### config.mk
export PLATFORM = ihp-sg13g2
export DESIGN_NAME = bus_arbiter
export DESIGN_NICKNAME = d
export VERILOG_FILES = /design/src/rtl/bus_pkg.sv /design/src/rtl/arb_timeout_counter.sv /design/src/rtl/bus_arbiter.sv
export SDC_FILE = /design/constraint.sdc
export NUM_CORES = 1
export LEC_CHECK = 0
export BUFFER_PORTS_ARGS = -buffer_cell sg13g2_buf_1
export CORE_AREA = 18 18 188 191
export DETAILED_ROUTE_END_ITERATION = 6
export DIE_AREA = 0 0 206 209
export PLACE_DENSITY = 0.87
export SLEW_MARGIN = 10
export SYNTH_ARGS = -nofsm -noshare
export SYNTH_HDL_FRONTEND = slang
export SYNTH_SLANG_ARGS = --single-unit
### constraint.sdc
create_clock -name clk -period 1.5 [get_ports clk]
set_clock_uncertainty 0.05 [all_clocks]
set_input_delay 0.15 -clock clk [delete_from_list [all_inputs] [get_ports clk]]
set_output_delay 0.15 -clock clk [all_outputs]
set_load 0.02 [all_outputs]
### src/rtl/bus_pkg.sv
// Shared definitions for the IF/MEM bus arbiter: FSM state encoding,
// bus read/write control codes and the bus width.
package bus_pkg;

    localparam int BUS_W  = 64;
    localparam int INSN_W = 32;

    // Arbiter FSM states.
    typedef enum logic [1:0] {
        ST_IDLE    = 2'd0,
        ST_BUSY_IF = 2'd1,
        ST_BUSY_DM = 2'd2
    } arb_state_t;

    // Control code 0 means "no access" on both the read and write sides.
    localparam logic [2:0] CTRL_NONE = 3'd0;

    // Read control codes (signed variants sign-extend, *U variants zero-extend).
    localparam logic [2:0] RD_B  = 3'd1;
    localparam logic [2:0] RD_H  = 3'd2;
    localparam logic [2:0] RD_W  = 3'd3;
    localparam logic [2:0] RD_D  = 3'd4;
    localparam logic [2:0] RD_WU = 3'd5;   // 32-bit zero-extended: instruction fetch
    localparam logic [2:0] RD_BU = 3'd6;
    localparam logic [2:0] RD_HU = 3'd7;

    // Write control codes.
    localparam logic [2:0] WR_B = 3'd1;
    localparam logic [2:0] WR_H = 3'd2;
    localparam logic [2:0] WR_W = 3'd3;
    localparam logic [2:0] WR_D = 3'd4;

    // True while an access owns the bus.
    function automatic logic is_busy(input arb_state_t s);
        return (s == ST_BUSY_IF) || (s == ST_BUSY_DM);
    endfunction

endpackage

### src/rtl/arb_timeout_counter.sv
// Counts BUSY cycles without bus_ready and flags the cycle in which the
// access must be aborted. TIMEOUT_CYCLES = 0 disables the abort entirely.
module arb_timeout_counter #(
    parameter int TIMEOUT_CYCLES = 16
) (
    input  logic clk,
    input  logic rst,
    input  logic clear,
    input  logic count_en,
    output logic expire
);

    localparam int W = (TIMEOUT_CYCLES > 1) ? $clog2(TIMEOUT_CYCLES) : 1;
    localparam logic [W-1:0] LAST = (TIMEOUT_CYCLES > 0) ? W'(TIMEOUT_CYCLES - 1) : '0;

    logic [W-1:0] count;

    // Waiting-cycle counter; saturates at LAST, cleared whenever the bus is idle.
    always_ff @(posedge clk) begin
        if (rst || clear) begin
            count <= '0;
        end else if (count_en && (count != LAST)) begin
            count <= count + 1'b1;
        end
    end

    // Abort in the cycle where the count has reached LAST and the bus is still not ready.
    assign expire = (TIMEOUT_CYCLES > 0) && count_en && (count == LAST);

endmodule

### src/rtl/bus_arbiter.sv
// Arbiter sharing one system bus between the IF fetch port and the MEM data
// port. Data normally wins; a fetch that has waited through MAX_DM_STREAK
// data grants is forced through. Each access takes a grant cycle in IDLE
// plus at least one BUSY cycle, and is aborted with bus_err after
// TIMEOUT_CYCLES waiting cycles.
// Optional build macro ARB_PERF_CNT_EN adds grant/conflict performance counters.
//
// Handshake: a requester raises x_req and holds it (with stable address,
// control and data) until x_ready pulses for exactly one cycle; x_rdata is
// valid only in that cycle. The bus side sees ctrl/addr/din held stable for
// the whole BUSY period and completes the access in the first cycle
// bus_ready is high.
module bus_arbiter
    import bus_pkg::*;
#(
    parameter int         MAX_DM_STREAK  = 4,
    parameter int         TIMEOUT_CYCLES = 16,
    parameter logic [2:0] IF_RD_CTRL     = 3'd5
) (
    input  logic              clk,
    input  logic              rst,
    input  logic              if_req,
    input  logic [BUS_W-1:0]  if_addr,
    output logic [INSN_W-1:0] if_rdata,
    output logic              if_ready,
    input  logic              dm_req,
    input  logic [2:0]        dm_rd_ctrl,
    input  logic [2:0]        dm_wr_ctrl,
    input  logic [BUS_W-1:0]  dm_addr,
    input  logic [BUS_W-1:0]  dm_wdata,
    output logic [BUS_W-1:0]  dm_rdata,
    output logic              dm_ready,
    output logic [2:0]        bus_rd_ctrl,
    output logic [2:0]        bus_wr_ctrl,
    output logic [BUS_W-1:0]  bus_addr,
    output logic [BUS_W-1:0]  bus_din,
    input  logic [BUS_W-1:0]  bus_dout,
    input  logic              bus_ready,
    output logic              bus_err,
    output logic              stall_if,
    output logic              stall_mem,
`ifdef ARB_PERF_CNT_EN
    output logic [31:0]       perf_if_grants,
    output logic [31:0]       perf_dm_grants,
    output logic [31:0]       perf_conflict_cycles,
`endif
    output arb_state_t        dbg_state
);

    localparam int SW = (MAX_DM_STREAK > 0) ? $clog2(MAX_DM_STREAK + 1) : 1;
    localparam logic [SW-1:0] STREAK_MAX = SW'(MAX_DM_STREAK);

    arb_state_t       state, state_next;
    logic [SW-1:0]    streak;
    logic [BUS_W-1:0] hold_addr, hold_wdata;
    logic [2:0]       hold_rd, hold_wr;
    logic             grant_if, grant_dm;
    logic             starve;
    logic             expire;

    // Fetch has waited through enough back-to-back data grants.
    assign starve = (MAX_DM_STREAK > 0) && (streak >= STREAK_MAX);

    arb_timeout_counter #(
        .TIMEOUT_CYCLES(TIMEOUT_CYCLES)
    ) u_timeout (
        .clk      (clk),
        .rst      (rst),
        .clear    (~is_busy(state)),
        .count_en (is_busy(state) & ~bus_ready),
        .expire   (expire)
    );

    // State register.
    always_ff @(posedge clk) begin
        if (rst) begin
            state <= ST_IDLE;
        end else begin
            state <= state_next;
        end
    end

    // Next state, grants and all combinational outputs.
    always_comb begin
        state_next  = state;
        grant_if    = 1'b0;
        grant_dm    = 1'b0;
        bus_rd_ctrl = CTRL_NONE;
        bus_wr_ctrl = CTRL_NONE;
        bus_addr    = '0;
        bus_din     = '0;
        if_ready    = 1'b0;
        if_rdata    = '0;
        dm_ready    = 1'b0;
        dm_rdata    = '0;
        bus_err     = 1'b0;
        case (state)
            ST_IDLE: begin
                if (if_req && (!dm_req || starve)) begin
                    grant_if   = 1'b1;
                    state_next = ST_BUSY_IF;
                end else if (dm_req) begin
                    grant_dm   = 1'b1;
                    state_next = ST_BUSY_DM;
                end
            end
            ST_BUSY_IF: begin
                bus_rd_ctrl = hold_rd;
                bus_wr_ctrl = hold_wr;
                bus_addr    = hold_addr;
                bus_din     = hold_wdata;
                if (bus_ready) begin
                    if_ready   = 1'b1;
                    if_rdata   = bus_dout[INSN_W-1:0];
                    state_next = ST_IDLE;
                end else if (expire) begin
                    if_ready   = 1'b1;
                    bus_err    = 1'b1;
                    state_next = ST_IDLE;
                end
            end
            ST_BUSY_DM: begin
                bus_rd_ctrl = hold_rd;
                bus_wr_ctrl = hold_wr;
                bus_addr    = hold_addr;
                bus_din     = hold_wdata;
                if (bus_ready) begin
                    dm_ready   = 1'b1;
                    dm_rdata   = bus_dout;
                    state_next = ST_IDLE;
                end else if (expire) begin
                    dm_ready   = 1'b1;
                    bus_err    = 1'b1;
                    state_next = ST_IDLE;
                end
            end
            default: state_next = ST_IDLE;
        endcase
        // A reset cycle never completes an access, even if bus_ready is high.
        if (rst) begin
            if_ready = 1'b0;
            if_rdata = '0;
            dm_ready = 1'b0;
            dm_rdata = '0;
            bus_err  = 1'b0;
        end
    end

    // Holding registers: capture the winner so the bus is insulated from requester changes.
    always_ff @(posedge clk) begin
        if (rst) begin
            hold_addr  <= '0;
            hold_wdata <= '0;
            hold_rd    <= CTRL_NONE;
            hold_wr    <= CTRL_NONE;
        end else if (grant_if) begin
            hold_addr  <= if_addr;
            hold_wdata <= '0;
            hold_rd    <= IF_RD_CTRL;
            hold_wr    <= CTRL_NONE;
        end else if (grant_dm) begin
            hold_addr  <= dm_addr;
            hold_wdata <= dm_wdata;
            hold_rd    <= dm_rd_ctrl;
            hold_wr    <= dm_wr_ctrl;
        end
    end

    // Streak of data grants taken while a fetch was waiting.
    always_ff @(posedge clk) begin
        if (rst || grant_if) begin
            streak <= '0;
        end else if (grant_dm && if_req && (streak < STREAK_MAX)) begin
            streak <= streak + 1'b1;
        end
    end

    assign stall_if  = if_req & ~if_ready;
    assign stall_mem = dm_req & ~dm_ready;
    assign dbg_state = state;

`ifdef ARB_PERF_CNT_EN
    // Free-running performance counters, wrapping at 2^32.
    always_ff @(posedge clk) begin
        if (rst) begin
            perf_if_grants       <= '0;
            perf_dm_grants       <= '0;
            perf_conflict_cycles <= '0;
        end else begin
            if (grant_if) perf_if_grants <= perf_if_grants + 32'd1;
            if (grant_dm) perf_dm_grants <= perf_dm_grants + 32'd1;
            if (if_req && dm_req) perf_conflict_cycles <= perf_conflict_cycles + 32'd1;
        end
    end
`endif

endmodule

==> qor.yml, run 1 <==
sta:
  final_hold_viol_count: 0
  setup_violations: 106
  period_needed_ns: 1.57
  drv_fanout: 1
  period_share: 1.05
  clock.fmax_mhz: 636
  worst_pin_slew_ns: 0.300
  whs_ns: 0.0508
  rsz0062_at_grt: "true"
  slew_viol_final: 0
  timing.final.ws_setup_ns: -0.0735
  relSlewSlack: 0.880
synthesis:
  synth_commonest_cells: "173 x nand2_1, 170 x and2_1, 143 x dfrbpq_1"
  synth-seq-cells: 143
  yosys.area.top_type_share: 0.493
  synth.most_common_cell: "nand2_1"
  yosys.area.top_type: "dfrbpq_1"
  netlist_instances: 945
  synth_cell_types: 30
  yosysWarnings: 1
  ys.flop_type: "dfrbpq_1"
  synth_area_leaders: "dfrbpq_1 49%, and2_1 11%, nand2_1 8.8%, a22oi_1 5.0%, a21oi_1 4.8%"
  ys_seq_area_frac: 0.493
  synth_area_um2: 14200
  avgSynthCellArea_um2: 15.0
die:
  start_util: 0.493
  tap_cells: 0
  fp.dieW_um: 206
  fp.dieH_um: 209
  core_um2: 28800
  die_area_um2: 43100
  ios: 504
  row_count: 45
setup_path:
  critPathLaunchType: "flop"
  required_ns: 1.30
  r2r_slack_ns: -0.05
  crit_path_end_kind: "output pin"
  reg2reg_depth: 7
  cp_max_fo: 8
  criticalPathCategory: "flop to output pin"
  cp_data_arrival_time_ns: 1.37
grt:
  gr-total-overflow: 0
  track_usage: 0.191
  grt_pass1_wl_um: 90200
  grt_antenna_before_repair: 1
  grt_max_degree: 17
  first_global_vias: 10900
clock_tree:
  cts_made_buffers: 49
  root_buffer: "buf_8"
  clock_sinks: 143
  clock_latency_ns: 0.37
  cts.reportedPaths.clkPinSlew_ns: 0.03
  cts-htree-levels: 5
  tritoncts: "built"
  cts.path.max_buffers: 3
placed_design:
  globalplace.congestion: 0.628
  port_buffers: 503
  dp_hpwl_um: 36500
  place_inst: 1638
cells_and_area:
  fin_nets: 2172
  final_cell_count_no_fill: 1919
  syn2layout_area_growth_pct: 87.9
  fin_util: 0.927
  drive_gt1_frac: 0.208
outcome:
  status: "finished, violations left"
  violations: "max-fanout violations, negative setup slack"
power:
  p_sw_frac: 0.231
  p_int_mw: 9.94
  leakage_nw: 518
  pwr-share-comb: 0.182
  peakVddDrop_v: 0.0111
  switchingPower_mw: 2.99
  p_seq_frac: 0.439
  powerDensity_nw_per_um2: 484
  clkPwrFrac: 0.379
  p_total_mw: 12.9
drt:
  wl_metal2_um: 32200
  dr_wl_metal3_um: 27800
  vias: 12600
  ant_nets: 0
  drc: 0
  dr_wl_metal4_um: 16300
  wl_um: 76600
  post_drt_via_cell_ratio: 6.54
  dr.pass1.iters: 5
  drtIter0Drc: 1792
  detail_route.wl_per_cell_um: 39.9
worst_hold_path:
  hold_depth: 3
  hp-class: "input pin to flop"
flow_run:
  cap_viol_max_count: 0
worst max-delay path, cell delays in order (launching register included):
cell	delay [ns]
dfrbpq_2	0.21
xor2_1	0.22
buf_8	0.17
buf_16	0.09
buf_16	0.07
and2_1	0.13
buf_8	0.10
cell families after synthesis:
group,Yosys count,share of synthesized area
and+or+nand+nor,435,0.249
DFF,143,0.493
xor gates and xnor gates,3,0.00306
AOI/OAI and AO/OA,211,0.143
other,1,0.000510
buffers and inverters,152,0.112
per-layer routing:
layer | share of wire | up-vias | track usage
Metal4 | 0.21 | 69 | 0.0645
Metal1 | - | 4931 | -
Metal5 | 0.0043 | - | 0
Metal3 | 0.36 | 1687 | 0.238
Metal2 | 0.42 | 5863 | 0.494
power groups by stage:
stage,sequential [mW],clock (mW),combinational (mW)
global placement,5.66,0,1.13
detailed placement,5.67,0,1.16
finish,5.68,4.89,2.36
CTS,5.63,4.59,1.70
global route,5.68,4.99,2.44
floorplan,5.62,0,0.791
cell type report:
type                    count  area, um2
repair buffers            847      10900
clock buffers              49       1500
inverters                  72        394
multi-input cells         649       5750
fillers                   576       2100
tie cells                 143       1040
diodes                      1       5.44
clock inverters            15       81.6
flip-flops and latches    143       7010
timing repair:
item / in CTS / in global routing
pin swaps: 16 / 17
setup buffers: 10 / 7
endpoints found under the setup margin: 223 / 243
hold buffers: 200 / 0
endpoints found under the hold margin: 134 / 0
gates resized for setup: 174 / 314
layout by cell type, fill, tap and decap left out, types with 10 or more instances in the layout:
| cell type | n |
|---|---|
| a21oi_1 | 75 |
| dlygate4sd3_1 | 200 |
| dfrbpq_1 | 141 |
| and2_1 | 117 |
| o21ai_1 | 69 |
| nand2_1 | 172 |
| buf_4 | 10 |
| buf_1 | 367 |
| a22oi_1 | 65 |
| and2_2 | 53 |
| buf_8 | 147 |
| buf_16 | 37 |
| inv_1 | 86 |
| buf_2 | 135 |
| tiehi | 143 |
| nor2_1 | 66 |
final timing paths:
| check | startpoint | endpoint |
|---|---|---|
| worst max-delay path | dbg_state[0] | bus_addr[6] |
| worst min-delay path | if_req | streak[0] |
| worst max register to register | dbg_state[0] | hold_wdata[51] |
| worst min register to register | hold_wdata[33] | hold_wdata[33] |
sequential cells by signal, indices dropped and copies added, names as in the netlist:
register and count:
hold_addr 64, hold_wdata 64, u_timeout.count 4, hold_rd 3
hold_wr 3, streak 3, dbg_state 2
through the flow:
step	cell area (um2)	setup WS, ns	setup TNS [ns]
CTS	24500	-0.00176	-0.00320
detailed placement	18800	0.114	0
finish	26700	-0.0735	-2.21
global route	26700	-0.127	-12.63
global placement	18800	0.183	0
floorplan	15300	0.378	0
(Power assumes the default switching activity.)
==> run 2, diff against run 1 <==
==> constraint.sdc (replaced) <==
create_clock -name clk -period 1.9 [get_ports clk]
set_clock_uncertainty 0.05 [all_clocks]
set_input_delay 0.095 -clock clk [delete_from_list [all_inputs] [get_ports clk]]
set_output_delay 0.095 -clock clk [all_outputs]
set_load 0.02 [all_outputs]
==> qor.yml, run 2 (synthesis results as in run 1) <==
grt:
  grt_antenna_before_repair: 0
  grt_pass1_wl_um: 83600
  track_usage: 0.175
  grt_max_degree: 17
  first_global_vias: 10300
  gr-total-overflow: 0
clock_tree:
  clock_sinks: 143
  tritoncts: "built"
  cts.path.max_buffers: 3
  cts.reportedPaths.clkPinSlew_ns: 0.03
  clock_latency_ns: 0.37
  cts_made_buffers: 49
  cts-htree-levels: 5
  root_buffer: "buf_8"
drt:
  post_drt_via_cell_ratio: 5.76
  dr.pass1.iters: 4
  ant_nets: 0
  drtIter0Drc: 954
  detail_route.wl_per_cell_um: 30.4
  drc: 0
  vias: 11000
  wl_um: 57800
setup_path:
  criticalPathCategory: "flop to flop"
  r2r_start: "dbg_state[0]"
  cp-startpoint: "dbg_state[0]"
  crit_path_end_kind: "flop"
  crit_path_end: "hold_rd[0]"
  reg2reg_depth: 7
  cp_data_arrival_time_ns: 1.97
  critPathLaunchType: "flop"
  r2r_end: "hold_rd[0]"
  required_ns: 2.10
  cp_max_fo: 7
  r2r_slack_ns: 0.13
placed_design:
  port_buffers: 503
  dp_hpwl_um: 36500
  place_inst: 1633
  post-place-ws_ns: 0.253
  globalplace.congestion: 0.630
die:
  core_um2: 28800
  row_count: 45
  start_util: 0.493
  fp.dieW_um: 206
  die_area_um2: 43100
  fp.dieH_um: 209
  ios: 504
  tap_cells: 0
worst_hold_path:
  hp-class: "input pin to flop"
cells_and_area:
  ff_latch_area_um2: 7010
  nFillCells: 994
  final_cell_count_no_fill: 1902
  final_common_cell: "buf_1"
  multi_input_area_um2: 5620
  final_cell_mix: "611 x buf_1, 201 x dlygate4sd3_1, 173 x nand2_1"
  top_regs: "hold_addr (64), hold_wdata (64), u_timeout.count (4)"
  syn2layout_area_growth_pct: 65.8
  diodes: 0
  drive_gt1_frac: 0.0389
  fin_nets: 2156
outcome:
  violations: "max-fanout violations"
  status: "finished, violations left"
power:
  p_total_mw: 9.48
  peakVddDrop_v: 0.00773
  leakage_nw: 560
  powerDensity_nw_per_um2: 402
sta:
  worst_pin_slew_ns: 0.260
  fin_tns_setup_ns: 0
  slew_viol_final: 0
  setup_violations: 0
  period_share: 0.931
  final_hold_viol_count: 0
  rsz0062_at_grt: "false"
  drv_fanout: 1
  relSlewSlack: 0.897
  timing.final.ws_setup_ns: 0.131
  clock.fmax_mhz: 565
  period_needed_ns: 1.77
flow_run:
  cap_viol_max_count: 0
[run 2: cell count changes in the layout (fill, tap and decap cells not counted), moves of 7 or more]
cell / delta
nor2_2: -7
and2_2: -53
buf_4: -7
buf_16: -21
buf_1: +244
and2_1: +53
nor2_1: +7
buf_8: -112
buf_2: -121
[run 2: worst min-delay path by stage]
stage / startpoint / end / slack [ns] / cells after the start
finish: rst / u_timeout.count[3] / 0.06 / 4
detailed placement: dm_wdata[3] / hold_wdata[3] / 0.21 / 3
global placement: dm_wdata[42] / hold_wdata[42] / 0.21 / 3
global route: rst / u_timeout.count[1] / 0.07 / 3
CTS: rst / u_timeout.count[3] / 0.05 / 4
floorplan: dm_wdata[44] / hold_wdata[44] / 0.15 / 2
[run 2: final cells by class]
cell class,instances,area share
clock buffers,49,0.0638
clock inverters,15,0.00346
inverters,72,0.0167
multi-input cells,649,0.239
flip-flops and latches,143,0.297
tie cells,143,0.0440
repair buffers,831,0.336
[run 2: power by group]
part,internal (mW),switching (mW)
clock network,2.52,1.17
registers,4.36,0.0985
logic,0.626,0.705
[run 2: layer usage]
layer,vias up,GRT usage,wire (um)
Metal4,7,0.0376,7480
Metal3,938,0.228,22200
Metal2,5093,0.461,28100
Metal1,4919,-,-
Metal5,-,0,36
[run 2: repair_timing]
action	in CTS	in global routing
pin swaps	0	1
endpoints found under the hold margin	135	0
endpoints found under the setup margin	113	15
cloned	0	0
setup buffers	3	1
gates resized for setup	0	3
hold buffers	201	0
[run 2: metrics by stage]
stage | instance area (um2) | hold slack [ns] | utilization
after floorplan | 15300 | 0.146 | -
after global placement | 18700 | 0.212 | 0.647
after detailed placement | 18700 | 0.213 | 0.648
after CTS | 23600 | 0.0472 | 0.818
after global routing | 23600 | 0.0727 | 0.818
final | 23600 | 0.0609 | 0.818
[run 2: worst max-delay path, cell delays in order (launching register included)]
cell and delay [ns]:
dfrbpq_1 0.24, nor2_2 0.16, and3_1 0.24, buf_1 0.18
buf_2 0.16, a22oi_1 0.08, a21oi_1 0.12, dlygate4sd3_1 0.41
==> run 3, diff against run 2 <==
--- a/config.mk
+++ b/config.mk
@@ -6,10 +6,10 @@
 export NUM_CORES = 1
 export LEC_CHECK = 0
 export BUFFER_PORTS_ARGS = -buffer_cell sg13g2_buf_1
-export CORE_AREA = 18 18 188 191
+export CORE_AREA = 18 18 197 200
 export DETAILED_ROUTE_END_ITERATION = 6
-export DIE_AREA = 0 0 206 209
-export PLACE_DENSITY = 0.87
+export DIE_AREA = 0 0 215 218
+export PLACE_DENSITY = 0.8
 export SLEW_MARGIN = 10
 export SYNTH_ARGS = -nofsm -noshare
 export SYNTH_HDL_FRONTEND = slang
==> qor.yml, run 3 (synthesis results as in run 1) <==
setup_path:
  critPathMaxStageDelay_ns: 0.43
  required_ns: 2.09
  cp_data_arrival_time_ns: 1.95
  cp_max_fo: 8
  critPathLaunchType: "flop"
  criticalPathCategory: "flop to flop"
  cpMaxStageDelayCell: "dlygate4sd3_1"
  crit_path_end_kind: "flop"
  crit_chain: "nor2_2 > a21oi_1 > buf_8 > buf_1 > buf_2 > a22oi_1 > o21ai_1 > dlygate4sd3_1"
sta:
  relSlewSlack: 0.859
  rsz0062_at_grt: "false"
  period_share: 0.929
  setup_violations: 0
  drv_fanout: 1
  timing.final.ws_setup_ns: 0.135
  worst_pin_slew_ns: 0.354
  period_needed_ns: 1.77
  clock.fmax_mhz: 567
  final_hold_viol_count: 0
  slew_viol_final: 0
  fin_tns_setup_ns: 0
drt:
  detail_route.wl_per_cell_um: 28.0
  dr_wl_metal4_um: 5790
  wl_metal2_um: 26100
  drc: 0
  post_drt_via_cell_ratio: 5.47
  vias: 10400
  dr.pass1.iters: 5
  dr_wl_metal3_um: 21100
  ant_nets: 0
  wl_um: 53000
  drtIter0Drc: 747
placed_design:
  port_buffers: 503
  globalplace.congestion: 0.631
  dp_hpwl_um: 37100
  post-place-ws_ns: 0.449
die:
  ios: 504
  row_count: 47
  die_area_um2: 46900
  fp.dieW_um: 215
  core_um2: 31700
  start_util: 0.448
  fp.dieH_um: 218
  tap_cells: 0
power:
  leakage_nw: 717
  peakVddDrop_v: 0.0128
  switchingPower_mw: 1.87
  p_int_mw: 7.49
  clkPwrFrac: 0.388
  p_seq_frac: 0.474
  pwr-share-comb: 0.137
  p_sw_frac: 0.200
  p_total_mw: 9.36
  powerDensity_nw_per_um2: 398
clock_tree:
  cts_made_buffers: 49
  root_buffer: "buf_8"
  clock_sinks: 143
  cts-htree-levels: 5
  clock_latency_ns: 0.36
  cts.path.max_buffers: 3
  tritoncts: "built"
  cts.reportedPaths.clkPinSlew_ns: 0.03
worst_hold_path:
  hp-class: "input pin to flop"
cells_and_area:
  final_cell_mix: "608 x buf_1, 201 x dlygate4sd3_1, 173 x nand2_1"
  drive_gt1_frac: 0.0369
  final_common_cell: "buf_1"
  top_regs: "hold_addr (64), hold_wdata (64), u_timeout.count (4)"
  fin_util: 0.741
  fin_nets: 2149
  syn2layout_area_growth_pct: 65.3
  diodes: 0
flow_run:
  cap_viol_max_count: 0
grt:
  first_global_vias: 10200
  gr-total-overflow: 0
  grt_pass1_wl_um: 77700
  track_usage: 0.146
  grt_antenna_before_repair: 0
  grt_max_degree: 17
outcome:
  status: "finished, violations left"
  violations: "max-fanout violations"
## run 3: changes by cell type in the layout (fill, tap and decap cells not counted)
| cell | previous run | this run |
|---|---|---|
| buf_1 | 611 | 608 |
| buf_4 | 3 | 0 |
| a21oi_1 | 75 | 76 |
| a21oi_2 | 1 | 0 |
| and3_1 | 4 | 3 |
| and3_2 | 0 | 1 |
| buf_2 | 14 | 13 |
## run 3: power by group through the flow
stage / clock (mW) / sequential (mW) / combinational, mW
floorplan: 0 / 4.44 / 0.625
global placement: 0 / 4.46 / 0.877
detailed placement: 0 / 4.47 / 0.898
CTS: 3.64 / 4.44 / 1.22
global route: 3.81 / 4.45 / 1.39
finish: 3.64 / 4.44 / 1.28
## run 3: per-stage QoR
step	instance area (um2)	hold slack [ns]	std cells
after floorplan	15300	0.146	1087
after global placement	18600	0.209	1628
after detailed placement	18600	0.217	1628
after CTS	23500	0.0273	1893
after global routing	23500	0.0550	1895
final	23500	0.0435	1895
## run 3: timing repair
action                     CTS  global route
hold buffers               201             0
setup buffers                0             2
hold endpoints to repair   135             0
setup endpoints to repair    0            33
gates resized for setup      0             2
## run 3: cell type report
class / instances / area [um2]
multi-input combinational: 649 / 5620
tie: 143 / 1040
inverter: 72 / 394
clock inverter: 15 / 81.6
clock buffer: 49 / 1500
timing repair buffer: 824 / 7860
sequential: 143 / 7010
fill: 1368 / 8220
## run 3: path summary, 6_finish.rpt
kind / startpoint / endpoint / slack, ns / depth (start not counted)
min: rst / u_timeout.count[3] / 0.04 / 4
max: dbg_state[1] / hold_addr[1] / 0.13 / 8
min reg2reg: hold_wdata[30] / hold_wdata[30] / 0.24 / 2
max reg2reg: dbg_state[1] / hold_addr[1] / 0.13 / 8
## run 3: metal layers
metal   global-route usage  up-vias  part of all wire
Metal1                   -     4887                 -
Metal2               0.374     4794              0.49
Metal3               0.202      679              0.40
Metal4              0.0282        2              0.11
Metal5                   0        -          0.000075
## run 3: critical path, delay by kind of cell (launching register included)
family,cells,cell delay (ns)
buf+inv,4,0.92
simple gates,1,0.11
flops,1,0.25
compound gates,3,0.31
